This design was run with modified .lib files in place of the original ASAP7 PDK's. Gate delays, capacitances and power were changed (see the excerpt below), so these are not the results of the original ASAP7. The PDK's .lef, .gds and wire RC files are unchanged.

File: src/rtl/fir_tap_scheduler.sv
// Time-multiplexed 24-tap FIR controller: one shared MAC walks the delay line
// one tap per clock, then applies the runtime gain and the overflow-zero rule.
module fir_tap_scheduler #(
    parameter int NTAPS     = 24,
    parameter int DW        = 8,
    parameter int CW        = 12,
    parameter int ACCW      = 24,
    parameter int GW        = 8,
    parameter int SAT_LIMIT = 100000
) (
    input  logic                   clk,
    input  logic                   rst,
    input  logic                   s_valid,
    output logic                   s_ready,
    input  logic signed [DW-1:0]   s_data,
    input  logic                   cfg_we,
    input  logic [4:0]             cfg_addr,
    input  logic signed [CW-1:0]   cfg_data,
    input  logic [GW-1:0]          gain,
    output logic                   m_valid,
    input  logic                   m_ready,
    output logic signed [ACCW-1:0] m_data,
    output logic                   busy,
    output logic                   ovf,
    output logic                   cfg_err
);

    localparam int PW = DW + CW;
    localparam int YW = ACCW + GW + 1;
    localparam logic [4:0] NTAPS_A = 5'(NTAPS);
    localparam logic [4:0] LAST_IDX = 5'(NTAPS - 1);
    localparam logic signed [YW-1:0] SAT_POS = YW'(SAT_LIMIT);
    localparam logic signed [YW-1:0] SAT_NEG = -SAT_POS;

    typedef enum logic [1:0] {IDLE, MAC, SCALE, OUT} state_t;

    state_t                 state_q, state_d;
    logic signed [DW-1:0]   x_q    [NTAPS];
    logic signed [CW-1:0]   coef_q [NTAPS];
    logic signed [ACCW-1:0] acc_q;
    logic [4:0]             idx_q;
    logic                   m_valid_q, ovf_q, cfg_err_q;
    logic signed [ACCW-1:0] m_data_q;

    logic                   accept, cfg_ok, last_tap, sat;
    logic signed [PW-1:0]   prod;
    logic signed [YW-1:0]   acc_ext, gain_ext, y;

    // Symmetric default response; only the first half is tabulated.
    function automatic logic signed [CW-1:0] default_coef(input int i);
        int h;
        h = (i < NTAPS / 2) ? i : NTAPS - 1 - i;
        case (h)
            0:       return CW'(3);
            1:       return CW'(7);
            2:       return CW'(8);
            3:       return CW'(10);
            4:       return CW'(-16);
            5:       return CW'(-37);
            6:       return CW'(-49);
            7:       return CW'(-33);
            8:       return CW'(21);
            9:       return CW'(106);
            10:      return CW'(194);
            11:      return CW'(251);
            default: return '0;
        endcase
    endfunction

    assign accept   = (state_q == IDLE) && s_valid;
    assign cfg_ok   = cfg_we && (state_q == IDLE) && (cfg_addr < NTAPS_A);
    assign last_tap = (idx_q == LAST_IDX);
    assign prod     = PW'(coef_q[idx_q]) * PW'(x_q[idx_q]);
    assign acc_ext  = YW'(acc_q);
    assign gain_ext = YW'({1'b0, gain});
    assign y        = acc_ext * gain_ext;
    assign sat      = (y > SAT_POS) || (y < SAT_NEG);

    always_ff @(posedge clk) begin
        if (!rst) state_q <= IDLE;
        else      state_q <= state_d;
    end

    always_comb begin
        state_d = state_q;
        s_ready = 1'b0;
        busy    = 1'b1;
        case (state_q)
            IDLE: begin
                s_ready = 1'b1;
                busy    = 1'b0;
                if (s_valid) state_d = MAC;
            end
            MAC:     if (last_tap) state_d = SCALE;
            SCALE:   state_d = OUT;
            OUT:     if (m_ready) state_d = IDLE;
            default: state_d = IDLE;
        endcase
    end

    generate
        for (genvar gi = 0; gi < NTAPS; gi++) begin : g_tap
            always_ff @(posedge clk) begin
                if (!rst) begin
                    x_q[gi]    <= '0;
                    coef_q[gi] <= default_coef(gi);
                end else begin
                    if (accept) begin
                        if (gi == 0) x_q[gi] <= s_data;
                        else         x_q[gi] <= x_q[(gi == 0) ? 0 : gi - 1];
                    end
                    if (cfg_ok && (cfg_addr == 5'(gi))) coef_q[gi] <= cfg_data;
                end
            end
        end
    endgenerate

    always_ff @(posedge clk) begin
        if (!rst) begin
            acc_q     <= '0;
            idx_q     <= '0;
            m_valid_q <= 1'b0;
            m_data_q  <= '0;
            ovf_q     <= 1'b0;
            cfg_err_q <= 1'b0;
        end else begin
            ovf_q     <= 1'b0;
            cfg_err_q <= cfg_we && !cfg_ok;
            case (state_q)
                IDLE: begin
                    if (s_valid) begin
                        acc_q <= '0;
                        idx_q <= '0;
                    end
                end
                MAC: begin
                    acc_q <= acc_q + ACCW'(prod);
                    idx_q <= idx_q + 5'd1;
                end
                SCALE: begin
                    // |y| <= SAT_LIMIT fits in ACCW, so truncation is exact
                    m_data_q  <= sat ? '0 : y[ACCW-1:0];
                    ovf_q     <= sat;
                    m_valid_q <= 1'b1;
                end
                OUT:     if (m_ready) m_valid_q <= 1'b0;
                default: ;
            endcase
        end
    end

    assign m_valid = m_valid_q;
    assign m_data  = m_data_q;
    assign ovf     = ovf_q;
    assign cfg_err = cfg_err_q;

endmodule
File: config.mk
export PLATFORM = asap7
export DESIGN_NAME = fir_tap_scheduler
export DESIGN_NICKNAME = d
export VERILOG_FILES = /design/src/rtl/fir_tap_scheduler.sv
export SDC_FILE = /design/constraint.sdc
export NUM_CORES = 2
export LEC_CHECK = 0
export BC_NLDM_LIB_FILES = /design/modified/asap7sc7p5t_AO_RVT_FF_nldm_211120.lib /design/modified/asap7sc7p5t_INVBUF_RVT_FF_nldm_220122.lib /design/modified/asap7sc7p5t_OA_RVT_FF_nldm_211120.lib /design/modified/asap7sc7p5t_SIMPLE_RVT_FF_nldm_211120.lib /design/modified/asap7sc7p5t_SEQ_RVT_FF_nldm_220123.lib
export BUFFER_PORTS_ARGS = -buffer_cell BUFx4_ASAP7_75t_R
export CAP_MARGIN = 40
export CORE_ASPECT_RATIO = 0.7
export CORE_UTILIZATION = 55
export CORNER = BC
export CTS_BUF_LIST = BUFx4_ASAP7_75t_R BUFx8_ASAP7_75t_R
export DETAILED_ROUTE_END_ITERATION = 12
export PLACE_DENSITY = 0.81
export SYNTH_ARGS = -nofsm -noshare
export SYNTH_HDL_FRONTEND = slang
export SYNTH_SLANG_ARGS = --single-unit
File: constraint.sdc
# times in ps, capacitances in fF
create_clock -name clk -period 1070 [get_ports clk]
set_clock_uncertainty 20 [all_clocks]
set_input_delay 0 -clock clk [delete_from_list [all_inputs] [get_ports clk]]
set_output_delay 0 -clock clk [all_outputs]
set_load 0.5 [all_outputs]
File: asap7_excerpts/config.mk
# Some lines of asap7/config.mk
# A value set with ?= is a default, which the design's own settings replace.
export DONT_USE_CELLS          = *x1p*_ASAP7* *xp*_ASAP7*
export DONT_USE_CELLS          += SDF* ICG*
export MIN_ROUTING_LAYER       ?= M2
export MIN_CLK_ROUTING_LAYER   ?= M4
export MAX_ROUTING_LAYER       ?= M7
File: asap7_excerpts/tech.lef
# Some lines of asap7/lef/asap7_tech_1x_201209.lef
LAYER M2
  TYPE ROUTING ;
  DIRECTION HORIZONTAL ;
  WIDTH 0.018 ;
  PITCH 0.045 0.036 ;
END M2
LAYER M3
  TYPE ROUTING ;
  DIRECTION VERTICAL ;
  PITCH 0.036 ;
  WIDTH 0.018 ;
END M3
LAYER M4
  TYPE ROUTING ;
  DIRECTION HORIZONTAL ;
  PITCH 0.048 ;
  WIDTH 0.024 ;
END M4
LAYER M5
  TYPE ROUTING ;
  DIRECTION VERTICAL ;
  PITCH 0.048 ;
  WIDTH 0.024 ;
END M5
LAYER M6
  TYPE ROUTING ;
  DIRECTION HORIZONTAL ;
  PITCH 0.064 ;
  WIDTH 0.032 ;
END M6
LAYER M7
  TYPE ROUTING ;
  DIRECTION VERTICAL ;
  PITCH 0.064 ;
  WIDTH 0.032 ;
  TYPE ROUTING ;
  DIRECTION VERTICAL ;
END M7
# Some lines of asap7/lef/asap7sc7p5t_28_R_1x_220121a.lef
SITE asap7sc7p5t
  CLASS CORE ;
  SIZE 0.054 BY 0.270 ;
END asap7sc7p5t
File: asap7_excerpts/setRC.tcl
# Some lines of asap7/setRC.tcl
# Resistance in kohm and capacitance in fF, per um of wire. Final timing uses extracted values instead.
set_layer_rc -layer M2 -resistance 4.62311E-02 -capacitance 1.84542E-01
set_layer_rc -layer M3 -resistance 3.63251E-02 -capacitance 1.53955E-01
set_layer_rc -layer M4 -resistance 2.03083E-02 -capacitance 1.89434E-01
set_layer_rc -layer M5 -resistance 1.93005E-02 -capacitance 1.71593E-01
set_layer_rc -layer M6 -resistance 1.18619E-02 -capacitance 1.76146E-01
set_layer_rc -layer M7 -resistance 1.25311E-02 -capacitance 1.47030E-01
set_wire_rc -signal -resistance 3.23151E-02 -capacitance 1.73323E-01
set_wire_rc -clock -resistance 5.13971E-02 -capacitance 1.44549E-01
File: asap7_excerpts/modified/cells.lib
/* modified .lib: these are not the original PDK's values */
/* Excerpt of the modified library that the flow read. Cells: for some kinds of gate, the type with
   the most instances after synthesis. It also covers part of the worst setup path after synthesis.
   Delay tables are given for some arcs of that path, cut to the rows and columns near its slews and
   loads. Of an arc's conditions, only those that set its delay on the path are kept. The other
   tables are samples, cut to their first index points. All files have the units and conditions of
   the first. Everything else is left out. */
/* /design/modified/asap7sc7p5t_AO_RVT_FF_nldm_211120.lib (modified) */
library (asap7sc7p5t_AO_RVT_FF_nldm_211120) {
  delay_model : table_lookup;
  capacitive_load_unit (1,ff);
  leakage_power_unit : "1pW";
  time_unit : "1ps";
  voltage_unit : "1V";
  input_threshold_pct_fall : 50;
  input_threshold_pct_rise : 50;
  nom_voltage : 0.77;
  output_threshold_pct_fall : 50;
  output_threshold_pct_rise : 50;
  slew_lower_threshold_pct_fall : 10;
  slew_lower_threshold_pct_rise : 10;
  slew_upper_threshold_pct_fall : 90;
  slew_upper_threshold_pct_rise : 90;
  lu_table_template (delay_template_7x7_x1) {
    variable_1 : input_net_transition;
    variable_2 : total_output_net_capacitance;
  }
  cell (AO21x1_ASAP7_75t_R) {
    area : 0.08748;
    leakage_power () {
      value : 48.3889;
    }
    pin (Y) {
      direction : output;
      function : "(A1 * A2) + (B)";
    }
    pin (A1) {
      direction : input;
      capacitance : 0.626208;
      rise_capacitance : 0.626208;
      fall_capacitance : 0.617713;
    }
    pin (A2) {
      direction : input;
      capacitance : 0.640515;
      rise_capacitance : 0.640515;
      fall_capacitance : 0.640341;
    }
    pin (B) {
      direction : input;
      capacitance : 0.640808;
      rise_capacitance : 0.633086;
      fall_capacitance : 0.640808;
    }
  }
  cell (AO31x2_ASAP7_75t_R) {
    area : 0.23328;
    pin (Y) {
      direction : output;
      function : "(A1 * A2 * A3) + (B)";
      timing () {
        related_pin : "A1";
        timing_sense : positive_unate;
        timing_type : combinational;
        cell_rise (delay_template_7x7_x1) {
          index_1 ("5, 10");
          index_2 ("1.44, 2.88");
          values ( \
            "11.9843, 13.9755", \
            "13.0739, 15.0655" \
          );
        }
      }
    }
    pin (A1) {
      direction : input;
      capacitance : 1.24898;
      rise_capacitance : 1.23244;
      fall_capacitance : 1.24898;
    }
    pin (A2) {
      direction : input;
      capacitance : 1.16925;
      rise_capacitance : 1.16925;
      fall_capacitance : 1.16759;
    }
    pin (A3) {
      direction : input;
      capacitance : 1.15908;
      rise_capacitance : 1.15908;
      fall_capacitance : 1.15749;
    }
    pin (B) {
      direction : input;
      capacitance : 1.00593;
      rise_capacitance : 1.00593;
      fall_capacitance : 1.00524;
    }
  }
}
/* /design/modified/asap7sc7p5t_INVBUF_RVT_FF_nldm_220122.lib (modified) */
library (asap7sc7p5t_INVBUF_RVT_FF_nldm_211120) {
  lu_table_template (delay_template_7x7_x1) {
    variable_1 : input_net_transition;
    variable_2 : total_output_net_capacitance;
  }
  power_lut_template (power_template_7x7_x1) {
    variable_1 : input_transition_time;
    variable_2 : total_output_net_capacitance;
  }
  cell (BUFx2_ASAP7_75t_R) {
    area : 0.0729;
    leakage_power () {
      value : 42.6195;
    }
    pin (Y) {
      direction : output;
      function : "A";
    }
    pin (A) {
      direction : input;
      capacitance : 0.484715;
      rise_capacitance : 0.484715;
      fall_capacitance : 0.484433;
    }
  }
  cell (BUFx3_ASAP7_75t_R) {
    area : 0.08748;
    pin (Y) {
      direction : output;
      function : "A";
      timing () {
        related_pin : "A";
        timing_sense : positive_unate;
        timing_type : combinational;
        cell_rise (delay_template_7x7_x1) {
          index_1 ("5, 10, 20, 40, 80");
          index_2 ("2.88, 5.76, 11.52");
          values ( \
            "12.3418, 15.0367, 19.9794", \
            "13.7432, 16.4279, 21.3635", \
            "16.2704, 18.9668, 23.8624", \
            "19.6495, 22.3763, 27.3577", \
            "24.0478, 26.8481, 31.8485" \
          );
        }
      }
    }
    pin (A) {
      direction : input;
      capacitance : 0.582551;
      rise_capacitance : 0.582427;
      fall_capacitance : 0.582551;
    }
  }
  cell (INVx1_ASAP7_75t_R) {
    area : 0.04374;
    leakage_power () {
      value : 17.6127;
    }
    pin (Y) {
      direction : output;
      function : "!A";
      timing () {
        related_pin : "A";
        timing_sense : negative_unate;
        timing_type : combinational;
        cell_rise (delay_template_7x7_x1) {
          index_1 ("5, 10, 20");
          index_2 ("0.72, 1.44, 2.88");
          values ( \
            "2.98587, 4.12121, 6.34439", \
            "3.83558, 5.088, 7.30116", \
            "5.03808, 6.70167, 9.32309" \
          );
        }
      }
      internal_power () {
        related_pin : "A";
        rise_power (power_template_7x7_x1) {
          index_1 ("5, 10");
          index_2 ("0.72, 1.44, 2.88");
          values ( \
            "0.199826, 0.205802, 0.210706", \
            "0.192398, 0.195995, 0.199635" \
          );
        }
      }
    }
    pin (A) {
      direction : input;
      capacitance : 0.608507;
      rise_capacitance : 0.608473;
      fall_capacitance : 0.608507;
    }
  }
}
/* /design/modified/asap7sc7p5t_OA_RVT_FF_nldm_211120.lib (modified) */
library (asap7sc7p5t_OA_RVT_FF_nldm_211120) {
  lu_table_template (delay_template_7x7_x1) {
    variable_1 : input_net_transition;
    variable_2 : total_output_net_capacitance;
  }
  cell (OA211x2_ASAP7_75t_R) {
    area : 0.11664;
    leakage_power () {
      value : 75.8103;
    }
    pin (Y) {
      direction : output;
      function : "(A1 * B * C) + (A2 * B * C)";
      timing () {
        related_pin : "A1";
        timing_sense : positive_unate;
        timing_type : combinational;
        cell_rise (delay_template_7x7_x1) {
          index_1 ("5, 10");
          index_2 ("1.44, 2.88, 5.76");
          values ( \
            "12.3898, 14.2358, 17.2849", \
            "13.2984, 15.0832, 18.1469" \
          );
        }
      }
    }
    pin (A1) {
      direction : input;
      capacitance : 0.568224;
      rise_capacitance : 0.563471;
      fall_capacitance : 0.568224;
    }
    pin (A2) {
      direction : input;
      capacitance : 0.59894;
      rise_capacitance : 0.59857;
      fall_capacitance : 0.59894;
    }
    pin (B) {
      direction : input;
      capacitance : 0.458868;
      rise_capacitance : 0.458868;
      fall_capacitance : 0.451806;
    }
    pin (C) {
      direction : input;
      capacitance : 0.469624;
      rise_capacitance : 0.469624;
      fall_capacitance : 0.461099;
    }
  }
}
/* /design/modified/asap7sc7p5t_SIMPLE_RVT_FF_nldm_211120.lib (modified) */
library (asap7sc7p5t_SIMPLE_RVT_FF_nldm_250407) {
  lu_table_template (delay_template_7x7) {
    variable_1 : input_net_transition;
    variable_2 : total_output_net_capacitance;
  }
  power_lut_template (power_template_7x7) {
    variable_1 : input_transition_time;
    variable_2 : total_output_net_capacitance;
  }
  cell (AND2x2_ASAP7_75t_R) {
    area : 0.08748;
    pin (Y) {
      direction : output;
      function : "(A * B)";
      timing () {
        related_pin : "B";
        timing_sense : positive_unate;
        timing_type : combinational;
        cell_rise (delay_template_7x7) {
          index_1 ("5, 10");
          index_2 ("1.44, 2.88, 5.76");
          values ( \
            "9.75024, 11.4329, 14.326", \
            "10.725, 12.4003, 15.3024" \
          );
        }
      }
    }
    pin (A) {
      direction : input;
      capacitance : 0.627735;
      rise_capacitance : 0.627735;
      fall_capacitance : 0.615202;
    }
    pin (B) {
      direction : input;
      capacitance : 0.640482;
      rise_capacitance : 0.639514;
      fall_capacitance : 0.640482;
    }
  }
  cell (AND3x1_ASAP7_75t_R) {
    area : 0.08748;
    cell_leakage_power : 47.7169;
    leakage_power () {
      value : 47.7169;
    }
    pin (Y) {
      direction : output;
      function : "(A * B * C)";
    }
    pin (A) {
      direction : input;
      capacitance : 0.725187;
      rise_capacitance : 0.724188;
      fall_capacitance : 0.725187;
    }
    pin (B) {
      direction : input;
      capacitance : 0.679816;
      rise_capacitance : 0.679816;
      fall_capacitance : 0.667416;
    }
    pin (C) {
      direction : input;
      capacitance : 0.716413;
      rise_capacitance : 0.716413;
      fall_capacitance : 0.703161;
    }
  }
  cell (FAx1_ASAP7_75t_R) {
    area : 0.20412;
    cell_leakage_power : 133.796;
    leakage_power () {
      value : 133.796;
    }
    pin (CON) {
      direction : output;
      function : "(!A * !B) + (!A * !CI) + (!B * !CI)";
      internal_power () {
        related_pin : "CI";
        rise_power (power_template_7x7) {
          index_1 ("5, 10, 20");
          index_2 ("0.72, 1.44");
          values ( \
            "0.896436, 0.90261", \
            "0.883243, 0.892925", \
            "0.862486, 0.876607" \
          );
        }
      }
    }
    pin (SN) {
      direction : output;
      function : "(A * B * !CI) + (A * !B * CI) + (!A * B * CI) + (!A * !B * !CI)";
    }
    pin (A) {
      direction : input;
      capacitance : 1.83895;
      rise_capacitance : 1.83895;
      fall_capacitance : 1.83726;
    }
    pin (B) {
      direction : input;
      capacitance : 2.01778;
      rise_capacitance : 2.01484;
      fall_capacitance : 2.01778;
    }
    pin (CI) {
      direction : input;
      capacitance : 1.48616;
      rise_capacitance : 1.48414;
      fall_capacitance : 1.48616;
    }
  }
  cell (MAJx2_ASAP7_75t_R) {
    area : 0.13122;
    pin (Y) {
      direction : output;
      function : "(A * B) + (A * C) + (B * C)";
      timing () {
        related_pin : "A";
        timing_sense : positive_unate;
        timing_type : combinational;
        when : "(!B * C)";
        cell_rise (delay_template_7x7) {
          index_1 ("5, 10");
          index_2 ("1.44, 2.88");
          values ( \
            "15.2387, 17.5963", \
            "16.5631, 18.9171" \
          );
        }
      }
    }
    pin (A) {
      direction : input;
      capacitance : 0.59408;
      rise_capacitance : 0.59408;
      fall_capacitance : 0.593805;
    }
    pin (B) {
      direction : input;
      capacitance : 1.12563;
      rise_capacitance : 1.11569;
      fall_capacitance : 1.12563;
    }
    pin (C) {
      direction : input;
      capacitance : 0.969354;
      rise_capacitance : 0.967059;
      fall_capacitance : 0.969354;
    }
  }
  cell (NAND2x1_ASAP7_75t_R) {
    area : 0.08748;
    cell_leakage_power : 34.3207;
    leakage_power () {
      value : 34.3207;
    }
    pin (Y) {
      direction : output;
      function : "(!A) + (!B)";
      timing () {
        related_pin : "B";
        timing_sense : negative_unate;
        timing_type : combinational;
        cell_fall (delay_template_7x7) {
          index_1 ("10, 20");
          index_2 ("0.72, 1.44, 2.88");
          values ( \
            "4.47451, 5.79373, 7.96781", \
            "5.41906, 7.17024, 9.95314" \
          );
        }
      }
    }
    pin (A) {
      direction : input;
      capacitance : 1.01424;
      rise_capacitance : 1.01424;
      fall_capacitance : 0.982591;
    }
    pin (B) {
      direction : input;
      capacitance : 1.01572;
      rise_capacitance : 1.0142;
      fall_capacitance : 1.01572;
    }
  }
  cell (NOR2x1_ASAP7_75t_R) {
    area : 0.08748;
    cell_leakage_power : 35.7809;
    leakage_power () {
      value : 35.7809;
    }
    pin (Y) {
      direction : output;
      function : "(!A * !B)";
      timing () {
        related_pin : "A";
        timing_sense : negative_unate;
        timing_type : combinational;
        cell_rise (delay_template_7x7) {
          index_1 ("5, 10, 20");
          index_2 ("0.72, 1.44");
          values ( \
            "4.53052, 5.7919", \
            "5.3443, 6.64594", \
            "6.39271, 7.94462" \
          );
        }
      }
    }
    pin (A) {
      direction : input;
      capacitance : 1.39448;
      rise_capacitance : 1.34752;
      fall_capacitance : 1.39448;
    }
    pin (B) {
      direction : input;
      capacitance : 1.41336;
      rise_capacitance : 1.41336;
      fall_capacitance : 1.41085;
    }
  }
  cell (OR3x1_ASAP7_75t_R) {
    area : 0.08748;
    cell_leakage_power : 61.1576;
    leakage_power () {
      value : 61.1576;
    }
    pin (Y) {
      direction : output;
      function : "(A) + (B) + (C)";
      timing () {
        related_pin : "B";
        timing_sense : positive_unate;
        timing_type : combinational;
        cell_fall (delay_template_7x7) {
          index_1 ("10, 20, 40");
          index_2 ("0.72, 1.44");
          values ( \
            "17.6391, 19.8644", \
            "19.5531, 21.7765", \
            "22.6091, 24.9058" \
          );
        }
      }
    }
    pin (A) {
      direction : input;
      capacitance : 0.549104;
      rise_capacitance : 0.549104;
      fall_capacitance : 0.548072;
    }
    pin (B) {
      direction : input;
      capacitance : 0.515077;
      rise_capacitance : 0.505226;
      fall_capacitance : 0.515077;
    }
    pin (C) {
      direction : input;
      capacitance : 0.542865;
      rise_capacitance : 0.531857;
      fall_capacitance : 0.542865;
    }
  }
  cell (XNOR2x2_ASAP7_75t_R) {
    area : 0.16038;
    cell_leakage_power : 134.298;
    leakage_power () {
      value : 134.298;
    }
    pin (Y) {
      direction : output;
      function : "(A * B) + (!A * !B)";
    }
    pin (A) {
      direction : input;
      capacitance : 1.27704;
      rise_capacitance : 1.26948;
      fall_capacitance : 1.27704;
    }
    pin (B) {
      direction : input;
      capacitance : 1.19692;
      rise_capacitance : 1.19692;
      fall_capacitance : 1.0835;
    }
  }
  cell (XOR2x2_ASAP7_75t_R) {
    area : 0.16038;
    pin (Y) {
      direction : output;
      function : "(A * !B) + (!A * B)";
      timing () {
        related_pin : "B";
        timing_sense : non_unate;
        timing_type : combinational;
        cell_rise (delay_template_7x7) {
          index_1 ("5, 10, 20");
          index_2 ("1.44, 2.88");
          values ( \
            "13.7787, 15.2972", \
            "14.7274, 16.2503", \
            "16.4443, 17.9659" \
          );
        }
      }
    }
    pin (A) {
      direction : input;
      capacitance : 1.17507;
      rise_capacitance : 1.08409;
      fall_capacitance : 1.17507;
    }
    pin (B) {
      direction : input;
      capacitance : 1.27645;
      rise_capacitance : 1.27645;
      fall_capacitance : 1.26874;
    }
  }
}
/* /design/modified/asap7sc7p5t_SEQ_RVT_FF_nldm_220123.lib (modified) */
library (asap7sc7p5t_SEQ_RVT_FF_nldm_220123) {
  lu_table_template (delay_template_7x7) {
    variable_1 : input_net_transition;
    variable_2 : total_output_net_capacitance;
  }
  power_lut_template (passive_power_template_7x1) {
    variable_1 : input_transition_time;
  }
  cell (DFFHQNx1_ASAP7_75t_R) {
    area : 0.2916;
    leakage_power () {
      value : 113.024;
    }
    pin (QN) {
      direction : output;
      function : "IQN";
      timing () {
        related_pin : "CLK";
        timing_sense : non_unate;
        timing_type : rising_edge;
        cell_rise (delay_template_7x7) {
          index_1 ("5, 10");
          index_2 ("0.72, 1.44");
          values ( \
            "33.0798, 36.3445", \
            "34.6212, 37.8469" \
          );
        }
      }
    }
    pin (CLK) {
      direction : input;
      capacitance : 0.600311;
      rise_capacitance : 0.595066;
      fall_capacitance : 0.600311;
      internal_power () {
        when : "(!D * !QN)";
        fall_power (passive_power_template_7x1) {
          index_1 ("5, 10, 20");
          values ( \
            "0.802932, 0.796451, 0.790682" \
          );
        }
      }
    }
    pin (D) {
      direction : input;
      capacitance : 0.714552;
      rise_capacitance : 0.714552;
      fall_capacitance : 0.712144;
    }
    ff (IQN,IQNN) {
      clocked_on : "CLK";
      next_state : "!D";
    }
  }
}
The following results are with the modified .lib, not the original.
**The excerpt's cells in the synthesized netlist**

Cells by type:

| cell type | count | area (um^2) |
|---|---|---|
| INVx1 | 849 | 37.135 |
| DFFHQNx1 | 543 | 158.339 |
| AND3x1 | 340 | 29.743 |
| NAND2x1 | 334 | 29.218 |
| BUFx2 | 305 | 22.234 |
| OA211x2 | 277 | 32.309 |
| AO21x1 | 273 | 23.882 |
| AND2x2 | 267 | 23.357 |
| FAx1 | 233 | 47.560 |
| OR3x1 | 153 | 13.384 |
| XNOR2x2 | 109 | 17.481 |
| NOR2x1 | 69 | 6.036 |
| XOR2x2 | 65 | 10.425 |
| MAJx2 | 46 | 6.036 |
| BUFx3 | 26 | 2.274 |
| AO31x2 | 5 | 1.166 |
| types not in the excerpt (26) | 593 | 71.661 |
| total | 4487 | 532.243 |

**Slew, load and delay along the worst setup path after synthesis**

OpenSTA, ideal clock, no wires.

- Path kind: register to register
- Clock arrival at the launching flip-flop: 0.0 ps

Arcs:

| cell type | arc | transitions | slew at the input (ps) | load capacitance (fF) | arc delay (ps) | arrival at the output (ps) |
|---|---|---|---|---|---|---|
| DFFHQNx1 | CLK -> QN | rise -> rise | 0.0 | 1.12 | 33.4 | 33.4 |
| BUFx6f | A -> Y | rise -> rise | 15.0 | 4.65 | 14.0 | 47.4 |
| BUFx4f | A -> Y | rise -> rise | 7.6 | 9.18 | 16.6 | 64.0 |
| BUFx3 | A -> Y | rise -> rise | 15.6 | 8.46 | 20.2 | 84.2 |
| BUFx3 | A -> Y | rise -> rise | 18.7 | 6.42 | 19.2 | 103.4 |
| BUFx2 | A -> Y | rise -> rise | 15.0 | 6.26 | 21.2 | 124.6 |
| BUFx3 | A -> Y | rise -> rise | 20.0 | 5.73 | 18.9 | 143.5 |
| BUFx2 | A -> Y | rise -> rise | 13.8 | 6.00 | 20.6 | 164.1 |
| BUFx3 | A -> Y | rise -> rise | 19.3 | 8.69 | 21.3 | 185.4 |
| NAND2x1 | B -> Y | rise -> fall | 19.1 | 0.45 | 4.7 | 190.1 |
| OA211x2 | B -> Y | fall -> fall | 5.8 | 0.68 | 15.6 | 205.6 |
| OA21x2 | A2 -> Y | fall -> fall | 6.0 | 0.64 | 10.1 | 215.8 |
| [... 17 more ...] | -- | -- | -- | -- | -- | -- |
| MAJx2 | A -> Y | rise -> rise | 7.1 | 0.64 | 14.5 | 552.3 |
| OA222x2 | C1 -> Y | rise -> rise | 6.8 | 2.47 | 17.8 | 570.2 |
| OA211x2 | A1 -> Y | rise -> rise | 9.2 | 1.62 | 13.4 | 583.6 |
| AO221x1 | A2 -> Y | rise -> rise | 6.9 | 0.64 | 15.5 | 599.0 |
| AND2x2 | B -> Y | rise -> rise | 7.3 | 3.19 | 12.2 | 611.2 |
| AO31x2 | A1 -> Y | rise -> rise | 9.0 | 1.63 | 13.1 | 624.3 |
| AOI211x1 | A2 -> Y | rise -> fall | 8.1 | 1.91 | 13.6 | 637.9 |
| OR3x1 | B -> Y | fall -> fall | 20.9 | 0.97 | 20.5 | 658.4 |
| AO32x1 | B2 -> Y | fall -> fall | 8.6 | 0.54 | 16.7 | 675.0 |
| AO221x1 | C -> Y | fall -> fall | 6.2 | 1.27 | 18.1 | 693.1 |
| XOR2x2 | B -> Y | fall -> rise | 9.0 | 0.45 | 13.5 | 706.6 |
| AO32x1 | B2 -> Y | rise -> rise | 3.6 | 0.71 | 12.8 | 719.4 |

- Arrival time: 719.4 ps
- Required time: 1035.1 ps
- Slack: 315.8 ps

The following results are with the modified .lib, not the original.
==> summary.txt <==
STA
  • Final hold vios: 0
  • Min cycle time layout: 815.1 ps
  • Measured slew at the worst slew-check pin: 228.4 ps
  • Max-slew headroom: 0.2862
  • RSZ-0062 raised after global routing: false
  • Final setup violation count: 0
  • Part of the cycle the worst path needs: 0.7618
  • Total negative slack: 0 ps
  • PnR worst setup slack: 254.9 ps
  • Final Slew Violations: 0
  • Fmax: 1227 MHz

Worst setup path
  • Slowest stage cell, crit path: DFFHQNx3
  • Worst Path Buf+Inv: 4
  • Worst path most repeated cell: FAx1
  • Worst-path fanout max: 119
  • CP delay by family, top: adder cells
  • Crit path DAT: 852 ps
  • Critical Path RT: 1106 ps
  • Max stage delay on crit path: 80 ps
  • Critical path launch point type: flop
  • WS Path Type: reg -> reg
  • Critical Path End Type: flop

GRT
  • First-pass GRT wire length: 17510 microns
  • All-layer global routing usage: 0.1201
  • Vias in the first global route: 34220
  • Total gr overflow: 0
  • Largest net degree at the start of global routing: 128

Detailed routing
  • Vias: 38200
  • Final WL: 11090 microns
  • M2 WL: 4062 microns
  • Drt pass-1 iters: 5
  • Routed M3 length: 5204 microns
  • M4 routed WL: 1614 microns
  • Avg WL per Cell: 2.294 microns
  • Post-route DRC: 0
  • Post-DRT Antenna Nets: 0
  • Drt initial violations: 1321
  • Via-per-instance ratio: 7.903

Yosys
  • Cells after Synth: 4487
  • Number of synthesized register bits: 543
  • Syn Nets: 4758
  • Post-synth top flop: DFFHQNx1
  • Syn Area/Cell: 0.1186 sq um
  • Post-Syn Area: 532.2 sq um
  • Post-synthesis sequential area ratio: 0.2975
  • Yosys warns: 17
  • Synth cell types: 42
  • Post-synth ARST share: 0

Floorplanning
  • IO Pins: 67
  • Site row count: 96
  • Initial Util: 0.5527
  • Die Span X: 39.18 microns
  • Die Y: 28.03 microns
  • Placeable Area: 963.0 sq um
  • Die area: 1098 sq um

Final layout
  • Antenna Cells: 0
  • Util after Layout: 0.5812
  • Area growth from synthesis to layout: 5.161%
  • Layout cell share with drive strength beyond 1: 0.3183
  • Final #Nets: 4817

Min path
  • Min-Delay Path Class: in -> reg

Clock tree
  • CTS Buf Count: 76
  • Root buf cell: BUFx8
  • Post-CTS sizing: 0
  • Bufs on Longest Clock Path: 3
  • CTS tree: done
  • Worst-skew pair later-pin latency: 67 ps
  • CTS Sinks: 543
  • CTS H-tree lvls: 3
  • Clk slew on worst S/H paths: 11 ps

Place
  • HPWL Detailed: 7335 microns
  • Port Buffers: 66
  • RePlAce Congestion: 0.5848
  • Pre-CTS setup slack: 278.0 ps

Outcome
  • Status: complete, no violations

Pwr
  • Worst vdd ir: 2.338 mV
  • PD cells: 4891 nW/um^2
  • Static Leak: 0.2851 uW

Flow run
  • Max-Cap Viols: 0
==> worst min-delay path: cells and delay by family <==
kind	cells	cell delay (ps)
AND/OR/NAND/NOR	2	28
buffers and inverters	7	71
==> power by group <==
group	total, uW	leakage, uW	internal (uW)	switching [uW]
sequential	880	0.0633	863	16.6
clock	794	0.00657	481	313
combinational	1060	0.215	539	524
==> repair_timing <==
| action | 4_1_cts | 5_1_grt |
|---|---|---|
| setup buffers | 0 | 0 |
| hold endpoints to repair | 438 | 4 |
| hold buffers | 221 | 2 |
==> cell usage in the layout, fill, tap and decap left out, types with 42 or more instances in the layout <==
| cell type | instances |
|---|---|
| OAI22x1 | 185 |
| AND3x1 | 340 |
| BUFx2 | 223 |
| NOR2x1 | 69 |
| XOR2x2 | 65 |
| OA21x2 | 181 |
| AO32x1 | 42 |
| OR3x1 | 153 |
| DFFHQNx1 | 541 |
| FAx1 | 233 |
| AO21x1 | 272 |
| INVx1 | 877 |
| XNOR2x2 | 109 |
| NAND2x1 | 333 |
| OR2x2 | 73 |
| MAJx2 | 46 |
| BUFx8 | 77 |
| OA211x2 | 277 |
| AND2x2 | 267 |
| BUFx4 | 67 |
==> state kept, by name, summed over array words and instances, names as in the netlist, named ones only <==
register and cells:
acc_q 24, cfg_err 1, coef_q 288, idx_q 5, m_data 24, m_valid 1, ovf 1, state_q 2
x_q 192
==> synthesized netlist by cell type (109+ instances only) <==
master	instances	area (sq um)
INVx1	849	37.14
DFFHQNx1	543	158.3
AND3x1	340	29.74
NAND2x1	334	29.22
BUFx2	305	22.23
OA211x2	277	32.31
AO21x1	273	23.88
AND2x2	267	23.36
FAx1	233	47.56
OAI22x1	185	26.97
OA21x2	181	18.47
OR3x1	153	13.38
XNOR2x2	109	17.48
==> worst paths after layout <==
path,endpoint,start,depth (start not counted),slack (ps)
setup / recovery,acc_q[22],flop,29,255
hold / removal,state_q[0],m_ready,9,4
setup reg to reg,acc_q[22],flop,29,255
hold reg to reg,x_q[23][6],x_q[23][6],1,12
==> area by class of cell <==
class	instances	area [sq um]
clock buffer	79	13.68
clock inverter	46	3.178
fill	4706	403.3
inverter	849	37.14
multi-input combinational	2757	311.3
sequential	543	158.4
tap	241	7.028
timing repair buffer	319	29.01
==> kinds of logic after synthesis <==
| logic type | share of synthesized area |
|---|---|
| DFF | 0.2975 |
| adders and majority gates | 0.1007 |
| and+or+nand+nor | 0.2095 |
| buffers and inverters | 0.1178 |
| xor gates and xnor gates | 0.05276 |
| AOI/OAI and AO/OA | 0.2218 |
==> through the flow <==
| stage | total power [uW] | cell area [sq um] | instances | hold slack, ps |
|---|---|---|---|---|
| 2_1_floorplan | 1889 | 532.2 | 4487 | -22.68 |
| 3_3_place_gp | 1929 | 522.7 | 4474 | -3.858 |
| 3_5_place_dp | 1943 | 526.0 | 4484 | -3.658 |
| 4_1_cts | 2736 | 558.9 | 4830 | 0.6202 |
| 5_1_grt | 2809 | 559.7 | 4834 | 2.514 |
| 6_report | 2738 | 559.7 | 4834 | 3.912 |
==> metal layers <==
layer / vias up / share of wire / global-route usage
M7: - / 0 / 0
M5: 6 / 0.018 / 0.01517
M3: 2921 / 0.47 / 0.2320
M4: 238 / 0.15 / 0.03365
M2: 20800 / 0.37 / 0.3075
M1: 14240 / - / -
M6: 0 / 0.00090 / 0
Power figures use the tool's default switching activity.
